<file path="src/rtl/frame_color_classifier_if.sv">
// Frame colour classifier bus: pixel stream in, per-frame verdict out.
// master: EN, PIXEL_X/Y/IN out; slave: RESULT, RESULT_VALID, RED/BLUE_COUNT out.
interface frame_color_classifier_if #(
  parameter int CNT_W = 15
);
  logic             EN;
  logic [9:0]       PIXEL_X;
  logic [9:0]       PIXEL_Y;
  logic [7:0]       PIXEL_IN;
  logic [1:0]       RESULT;
  logic             RESULT_VALID;
  logic [CNT_W-1:0] RED_COUNT;
  logic [CNT_W-1:0] BLUE_COUNT;

  modport master (
    output EN, PIXEL_X, PIXEL_Y, PIXEL_IN,
    input  RESULT, RESULT_VALID, RED_COUNT, BLUE_COUNT
  );

  modport slave (
    input  EN, PIXEL_X, PIXEL_Y, PIXEL_IN,
    output RESULT, RESULT_VALID, RED_COUNT, BLUE_COUNT
  );
endinterface

</file>
<file path="src/rtl/frame_color_classifier.sv">
// Counts red/blue-dominant RGB332 pixels per frame and publishes a verdict.
// Ports: CLOCK, RESET_N (async, low), bus (slave: EN, PIXEL_X/Y/IN in;
// RESULT, RESULT_VALID, RED_COUNT, BLUE_COUNT out).
// Option FRAME_COLOR_HYST_EN: publish only when the raw verdict repeats.
module frame_color_classifier #(
  parameter int SCREEN_WIDTH  = 176,
  parameter int SCREEN_HEIGHT = 120,
  parameter int MIN_COUNT     = 500,
  parameter int CNT_W         = 15
) (
  input  logic CLOCK,
  input  logic RESET_N,
  frame_color_classifier_if.slave bus
);

  typedef enum logic [1:0] {
    WAIT_SOF,
    ACCUM,
    DECIDE
  } state_t;

  localparam logic [1:0] RES_NONE = 2'b00;
  localparam logic [1:0] RES_RED  = 2'b01;
  localparam logic [1:0] RES_BLUE = 2'b10;

  localparam logic [9:0] X_LAST = 10'(SCREEN_WIDTH - 1);
  localparam logic [9:0] Y_LAST = 10'(SCREEN_HEIGHT - 1);
  localparam logic [CNT_W-1:0] MIN_C = CNT_W'(MIN_COUNT);

  state_t state_q, state_d;

  logic [9:0] x_d, y_d;
  logic       v_d;

  logic [CNT_W-1:0] red_q, red_d;
  logic [CNT_W-1:0] blue_q, blue_d;

  logic [1:0]       result_q;
  logic             valid_q;
  logic [CNT_W-1:0] red_out_q;
  logic [CNT_W-1:0] blue_out_q;

  logic       in_win, sof, eof;
  logic       is_red, is_blue;
  logic       decide;
  logic [1:0] raw;

  function automatic logic [CNT_W-1:0] sat_inc(
    input logic [CNT_W-1:0] c,
    input logic             inc
  );
    return (inc && (c != '1)) ? c + CNT_W'(1) : c;
  endfunction

  // v_d keeps the reset value 0,0 of x_d/y_d from posing as a sof.
  always_ff @(posedge CLOCK or negedge RESET_N) begin
    if (!RESET_N) begin
      x_d <= '0;
      y_d <= '0;
      v_d <= 1'b0;
    end else begin
      x_d <= bus.PIXEL_X;
      y_d <= bus.PIXEL_Y;
      v_d <= 1'b1;
    end
  end

  assign in_win = v_d && (x_d <= X_LAST) && (y_d <= Y_LAST);
  assign sof = in_win && (x_d == '0) && (y_d == '0);
  assign eof = in_win && (x_d == X_LAST) && (y_d == Y_LAST);

  assign is_red = (bus.PIXEL_IN[7:5] >= 3'd5)
               && (bus.PIXEL_IN[4:2] <= 3'd2)
               && (bus.PIXEL_IN[1:0] <= 2'd1);

  assign is_blue = (bus.PIXEL_IN[1:0] == 2'd3)
                && (bus.PIXEL_IN[7:5] <= 3'd2)
                && (bus.PIXEL_IN[4:2] <= 3'd2);

  always_comb begin
    raw = RES_NONE;
    if (red_q > blue_q && red_q >= MIN_C)
      raw = RES_RED;
    else if (blue_q > red_q && blue_q >= MIN_C)
      raw = RES_BLUE;
  end

  assign decide = (state_q == DECIDE) && bus.EN;

  always_ff @(posedge CLOCK or negedge RESET_N) begin
    if (!RESET_N) begin
      state_q <= WAIT_SOF;
      red_q   <= '0;
      blue_q  <= '0;
    end else begin
      state_q <= state_d;
      red_q   <= red_d;
      blue_q  <= blue_d;
    end
  end

  // eof wins over sof so a 1x1 window still reaches DECIDE.
  always_comb begin
    state_d = state_q;
    red_d   = red_q;
    blue_d  = blue_q;
    if (!bus.EN) begin
      state_d = WAIT_SOF;
    end else begin
      unique case (state_q)
        WAIT_SOF: begin
          if (sof) begin
            red_d   = CNT_W'(is_red);
            blue_d  = CNT_W'(is_blue);
            state_d = eof ? DECIDE : ACCUM;
          end
        end
        ACCUM: begin
          if (eof) begin
            red_d   = sat_inc(red_q, is_red);
            blue_d  = sat_inc(blue_q, is_blue);
            state_d = DECIDE;
          end else if (sof) begin
            red_d  = CNT_W'(is_red);
            blue_d = CNT_W'(is_blue);
          end else if (in_win) begin
            red_d  = sat_inc(red_q, is_red);
            blue_d = sat_inc(blue_q, is_blue);
          end
        end
        DECIDE: begin
          state_d = WAIT_SOF;
        end
        default: begin
          state_d = WAIT_SOF;
        end
      endcase
    end
  end

`ifdef FRAME_COLOR_HYST_EN
  logic [1:0] prev_q;
`endif

  always_ff @(posedge CLOCK or negedge RESET_N) begin
    if (!RESET_N) begin
      result_q   <= RES_NONE;
      valid_q    <= 1'b0;
      red_out_q  <= '0;
      blue_out_q <= '0;
`ifdef FRAME_COLOR_HYST_EN
      prev_q     <= RES_NONE;
`endif
    end else begin
      valid_q <= 1'b0;
      if (decide) begin
        red_out_q  <= red_q;
        blue_out_q <= blue_q;
`ifdef FRAME_COLOR_HYST_EN
        prev_q <= raw;
        if (raw == prev_q) begin
          result_q <= raw;
          valid_q  <= 1'b1;
        end
`else
        result_q <= raw;
        valid_q  <= 1'b1;
`endif
      end
    end
  end

  assign bus.RESULT       = result_q;
  assign bus.RESULT_VALID = valid_q;
  assign bus.RED_COUNT    = red_out_q;
  assign bus.BLUE_COUNT   = blue_out_q;

endmodule

</file>
<file path="src/flat_wrapper.sv">
// flat-port wrapper written by rule: the top's interface ports become plain ports
module frame_color_classifier_flat 
#(
  parameter int SCREEN_WIDTH  = 176,
  parameter int SCREEN_HEIGHT = 120,
  parameter int MIN_COUNT     = 500,
  parameter int CNT_W         = 15
)
  (CLOCK, RESET_N, bus_EN, bus_PIXEL_X, bus_PIXEL_Y, bus_PIXEL_IN, bus_RESULT, bus_RESULT_VALID, bus_RED_COUNT, bus_BLUE_COUNT);
  frame_color_classifier_if #(.CNT_W(CNT_W)) bus_i ();
  input  logic CLOCK;
  input  logic RESET_N;
  input wire logic [$bits(bus_i.EN)-1:0] bus_EN;
  input wire logic [$bits(bus_i.PIXEL_X)-1:0] bus_PIXEL_X;
  input wire logic [$bits(bus_i.PIXEL_Y)-1:0] bus_PIXEL_Y;
  input wire logic [$bits(bus_i.PIXEL_IN)-1:0] bus_PIXEL_IN;
  output wire logic [$bits(bus_i.RESULT)-1:0] bus_RESULT;
  output wire logic [$bits(bus_i.RESULT_VALID)-1:0] bus_RESULT_VALID;
  output wire logic [$bits(bus_i.RED_COUNT)-1:0] bus_RED_COUNT;
  output wire logic [$bits(bus_i.BLUE_COUNT)-1:0] bus_BLUE_COUNT;
  assign bus_i.EN = bus_EN;
  assign bus_i.PIXEL_X = bus_PIXEL_X;
  assign bus_i.PIXEL_Y = bus_PIXEL_Y;
  assign bus_i.PIXEL_IN = bus_PIXEL_IN;
  assign bus_RESULT = bus_i.RESULT;
  assign bus_RESULT_VALID = bus_i.RESULT_VALID;
  assign bus_RED_COUNT = bus_i.RED_COUNT;
  assign bus_BLUE_COUNT = bus_i.BLUE_COUNT;
  frame_color_classifier #(.SCREEN_WIDTH(SCREEN_WIDTH), .SCREEN_HEIGHT(SCREEN_HEIGHT), .MIN_COUNT(MIN_COUNT), .CNT_W(CNT_W)) u_core (.CLOCK(CLOCK), .RESET_N(RESET_N), .bus(bus_i));
endmodule
</file>
<file path="config.mk">
export PLATFORM = ihp-sg13g2
export DESIGN_NAME = frame_color_classifier_flat
export DESIGN_NICKNAME = d
export VERILOG_FILES = /design/src/rtl/frame_color_classifier_if.sv /design/src/rtl/frame_color_classifier.sv /design/src/flat_wrapper.sv
export SDC_FILE = /design/constraint.sdc
export NUM_CORES = 1
export LEC_CHECK = 0
export BUFFER_PORTS_ARGS = -buffer_cell sg13g2_buf_2
export CORE_MARGIN = 20
export CORE_UTILIZATION = 24
export CTS_CLUSTER_DIAMETER = 30
export DETAILED_ROUTE_END_ITERATION = 16
export PLACE_DENSITY = 0.47
export SYNTH_ARGS = -nofsm -noshare
export SYNTH_HDL_FRONTEND = slang
export SYNTH_SLANG_ARGS = --single-unit
</file>
<file path="constraint.sdc">
create_clock -name CLOCK -period 1.59 [get_ports CLOCK]
set_clock_uncertainty 0.15 [all_clocks]
set_input_delay 0.2385 -clock CLOCK [delete_from_list [all_inputs] [get_ports CLOCK]]
set_output_delay 0.2385 -clock CLOCK [all_outputs]
set_load 0.1 [all_outputs]
</file>
==> reports/results.ini <==
[yosys]
ys_warnings = 1
yosysSeqAreaShare_pct = 56.4
syn_inst = 414
syn_area_sq_um = 7480
yosysUniqueCellTypes = 29
synth_seq_cells = 86
synth_fp_nets = 445
syn_avg_cell_area_sq_um = 18.1

[power_and_ir_drop]
ir_drop_v = 0.00997
power_frac_comb_pct = 2.2
swShare_pct = 14.5
power_leakage_nw = 1310
post-layout-total-power_mw = 5.23
p_seq_share_pct = 55.3
p_per_area_nw_per_um2 = 525
power_frac_clock_pct = 42.5
total_switching_power_uw = 759
cellInternalPower_mw = 4.47

[layout]
final_util_pct = 33.3
antenna-diode-count = 0
n_fill_cell = 1949
post_route_cells_drive_above_1_share_pct = 18.1
layoutNonFillerInstCount = 609
layout_cell_area_excl_fill_sq_um = 9970
area.growth.synth_to_final_pct = 33.4
finalNetCount = 632

[floorplanning]
die-width_um = 216
die_y_um = 216
die_area_sq_um = 46900
placementRows = 45
initial_core_util_pct = 24.9
top_level_ports = 64
floorplan.tapcells = 0
core_sq_um = 30000

[clock_tree]
worst_skew_pair.late_latency_ns = 0.30
tritoncts = done
clk_pin_slew_ns = 0.03
h-tree-depth = 4
clock_tree.buffer_depth = 2
cts_num_sinks = 86
cts_inserted_buffers = 17
cts.root.buffer_cell = buf_8

[setup_path]
timing.critical_path.required_ns = 1.62
max_stage_delay_ns = 0.17
slowest_stage_cell_on_the_critical_path = dfrbpq_1
endpoint_kind = flip-flop
path_cells = nor4_2 > nand3b_1 > o21ai_1 > buf_2 > buf_8 > nand4_1 > buf_4 > or3_1 > a21oi_2
cpLargestDelayFamily = simple AND/OR/NAND/NOR gates
timing.critical_path.from_type = flip-flop
critical_path_arrival_ns = 1.62
timing.critical_path.buf_inv = 3
setup.worst_path.class = flip-flop to flip-flop
cp_max_fo = 7

[placed_design]
routabilityCongestion = 0.522
placedCellCount = 550
numPortBuffers = 63
dp.final_hpwl_um = 13400
place_ws_ns = -0.0695
dpl_cell_area_sq_um = 8610

[drt]
drt_pre_antenna_iters = 6
routed-wl-metal3_um = 7520
vias = 3567
metal4RoutedLength_um = 658
routed_via_density = 5.86
wl_um = 16800
route.layer.metal2.wl_um = 8670
drt_first_iter_violations = 113
remaining_drc_errors = 0
route.antenna.remaining_nets = 0
routed_wire_length_per_instance_um = 27.7

[sta]
finalHoldViolCount = 0
finalMaxSlewViolations = 0
timing.setup.tns_ns = 0
worst_slew_margin_rel_pct = 90.3
number_of_max_fanout_violations_in_the_final_report = 1
rsz0062_at_grt = true
finalWorstPathRequiredPeriod_ns = 1.58
fin_ws_ns = 0.00738
tightestPinTransition_ns = 0.244
setup_viol = 0
timing.hold.ws_ns = 0.0572
fmax_mhz = 632
period_share_pct = 99.5

[run]
max-cap-violations = 0

[min_path]
hp-class = input pin to flip-flop

[outcome]
failed_checks = fanout limit
run_status = finished, violations left

[grt]
first_pass_grt_wire_length_um = 25400
via_count_of_the_first_global_routing_pass = 3739
track_usage_pct = 4.85
grt_max_degree = 17
grt.overflow.total = 0
initial_antenna_violation_count = 0

[logic make-up (layout without fill, tap and decap cells)]
family	after synthesis	in the layout	share of synthesized area [%]
compound gates	68	68	8.83
xor+xnor	22	22	4.27
buf+inv	41	236	3.71
flops	86	86	56.4
mux	16	16	3.88
other cells	1	1	0.0971
simple gates	180	180	22.8
[registers in the layout (all words and copies together), names as in the netlist]
register / flops
u_core.blue_q: 15
u_core.bus.BLUE_COUNT: 15
u_core.bus.RED_COUNT: 15
u_core.bus.RESULT: 2
u_core.bus.RESULT_VALID: 1
u_core.red_q: 15
u_core.state_q: 2
u_core.v_d: 1
u_core.x_d: 10
u_core.y_d: 10
[Yosys cell counts, drive strengths merged]
library cell / n / area [sq um]
a221oi: 4 / 58.1
buf: 17 / 147
or3: 6 / 76.2
and2: 9 / 81.6
nor4: 10 / 131
a21o: 4 / 50.8
nand3b: 6 / 76.2
nand3: 19 / 172
nand2b: 9 / 81.6
inv: 24 / 131
dfrbpq: 86 / 4210
and4: 3 / 43.5
xnor2: 10 / 145
nand2: 41 / 298
xor2: 12 / 174
o21ai: 42 / 381
nand4: 18 / 196
nor2: 28 / 203
a21oi: 14 / 127
or4: 7 / 102
tiehi: 1 / 7.26
nor2b: 8 / 72.6
a22oi: 4 / 43.4
mux2: 16 / 290
nor3: 16 / 174
[per-layer routing]
metal,part of all wire (%),GRT usage (%)
Metal2,51,11.7
Metal3,45,7.83
Metal4,3.9,0.364
Metal5,0,0
[power by group through the flow]
stage               clock network, mW  logic (mW)  registers (mW)
finish                           2.23       0.113            2.89
global route                     2.35       0.124            2.89
CTS                              2.27       0.113            2.89
detailed placement                  0      0.0836            2.92
global placement                    0      0.0825            2.92
floorplan                           0      0.0145            2.92
[layout by cell type, fill, tap and decap left out, drive strengths merged, types with 12 or more instances in the layout]
cell type    count
a21oi           14
buf            182
dfrbpq          86
dlygate4sd3     20
inv             34
mux2            16
nand2           41
nand3           19
nand4           18
nor2            28
nor3            16
o21ai           42
xor2            12
[final cells by class]
cell class	instances	area, sq um	area share (%)
Inverter	24	131	1.31
Clock inverter	10	54.4	0.546
Sequential cell	86	4210	42.3
Clock buffer	17	749	7.52
Multi-Input combinational cell	286	3010	30.2
Tie cell	1	7.26	0.0728
Timing Repair Buffer	185	1810	18.1
[path summary, 6_finish.rpt]
| path | start | cells past startpoint | slack [ns] | endpoint |
|---|---|---|---|---|
| worst max-delay path | u_core.y_d[8]$_DFF_PN0_ | 9 | 0.007 | u_core.red_q[7]$_DFFE_PN0P_ |
| worst min register to register | u_core.bus.RED_COUNT[0]$_DFFE_PN0P_ | 2 | 0.13 | u_core.bus.RED_COUNT[0]$_DFFE_PN0P_ |
| worst max register to register | u_core.y_d[8]$_DFF_PN0_ | 9 | 0.007 | u_core.red_q[7]$_DFFE_PN0P_ |
| worst min-delay path | bus_EN | 3 | 0.06 | u_core.state_q[1]$_DFFE_PN0P_ |
| min in group asynchronous | RESET_N | 2 | 0.14 | u_core.blue_q[4]$_DFFE_PN0P_ |
| max in group asynchronous | RESET_N | 3 | 0.78 | u_core.bus.BLUE_COUNT[11]$_DFFE_PN0P_ |
[repair_timing]
action	CTS	global route
hold buffers	20	0
setup endpoints to repair	4	26
endpoints found under the hold margin	20	0
gates resized for setup	2	13
pin swaps	3	18
setup buffers	0	13
[worst reg2reg max path: stages (launching register included)]
cell      delay (ns)
dfrbpq_1        0.17
nor4_2          0.17
nand3b_1        0.15
o21ai_1         0.12
buf_2           0.12
buf_8           0.09
nand4_1         0.14
buf_4           0.13
or3_1           0.15
a21oi_2         0.07
Power figures use the tool's default switching activity.
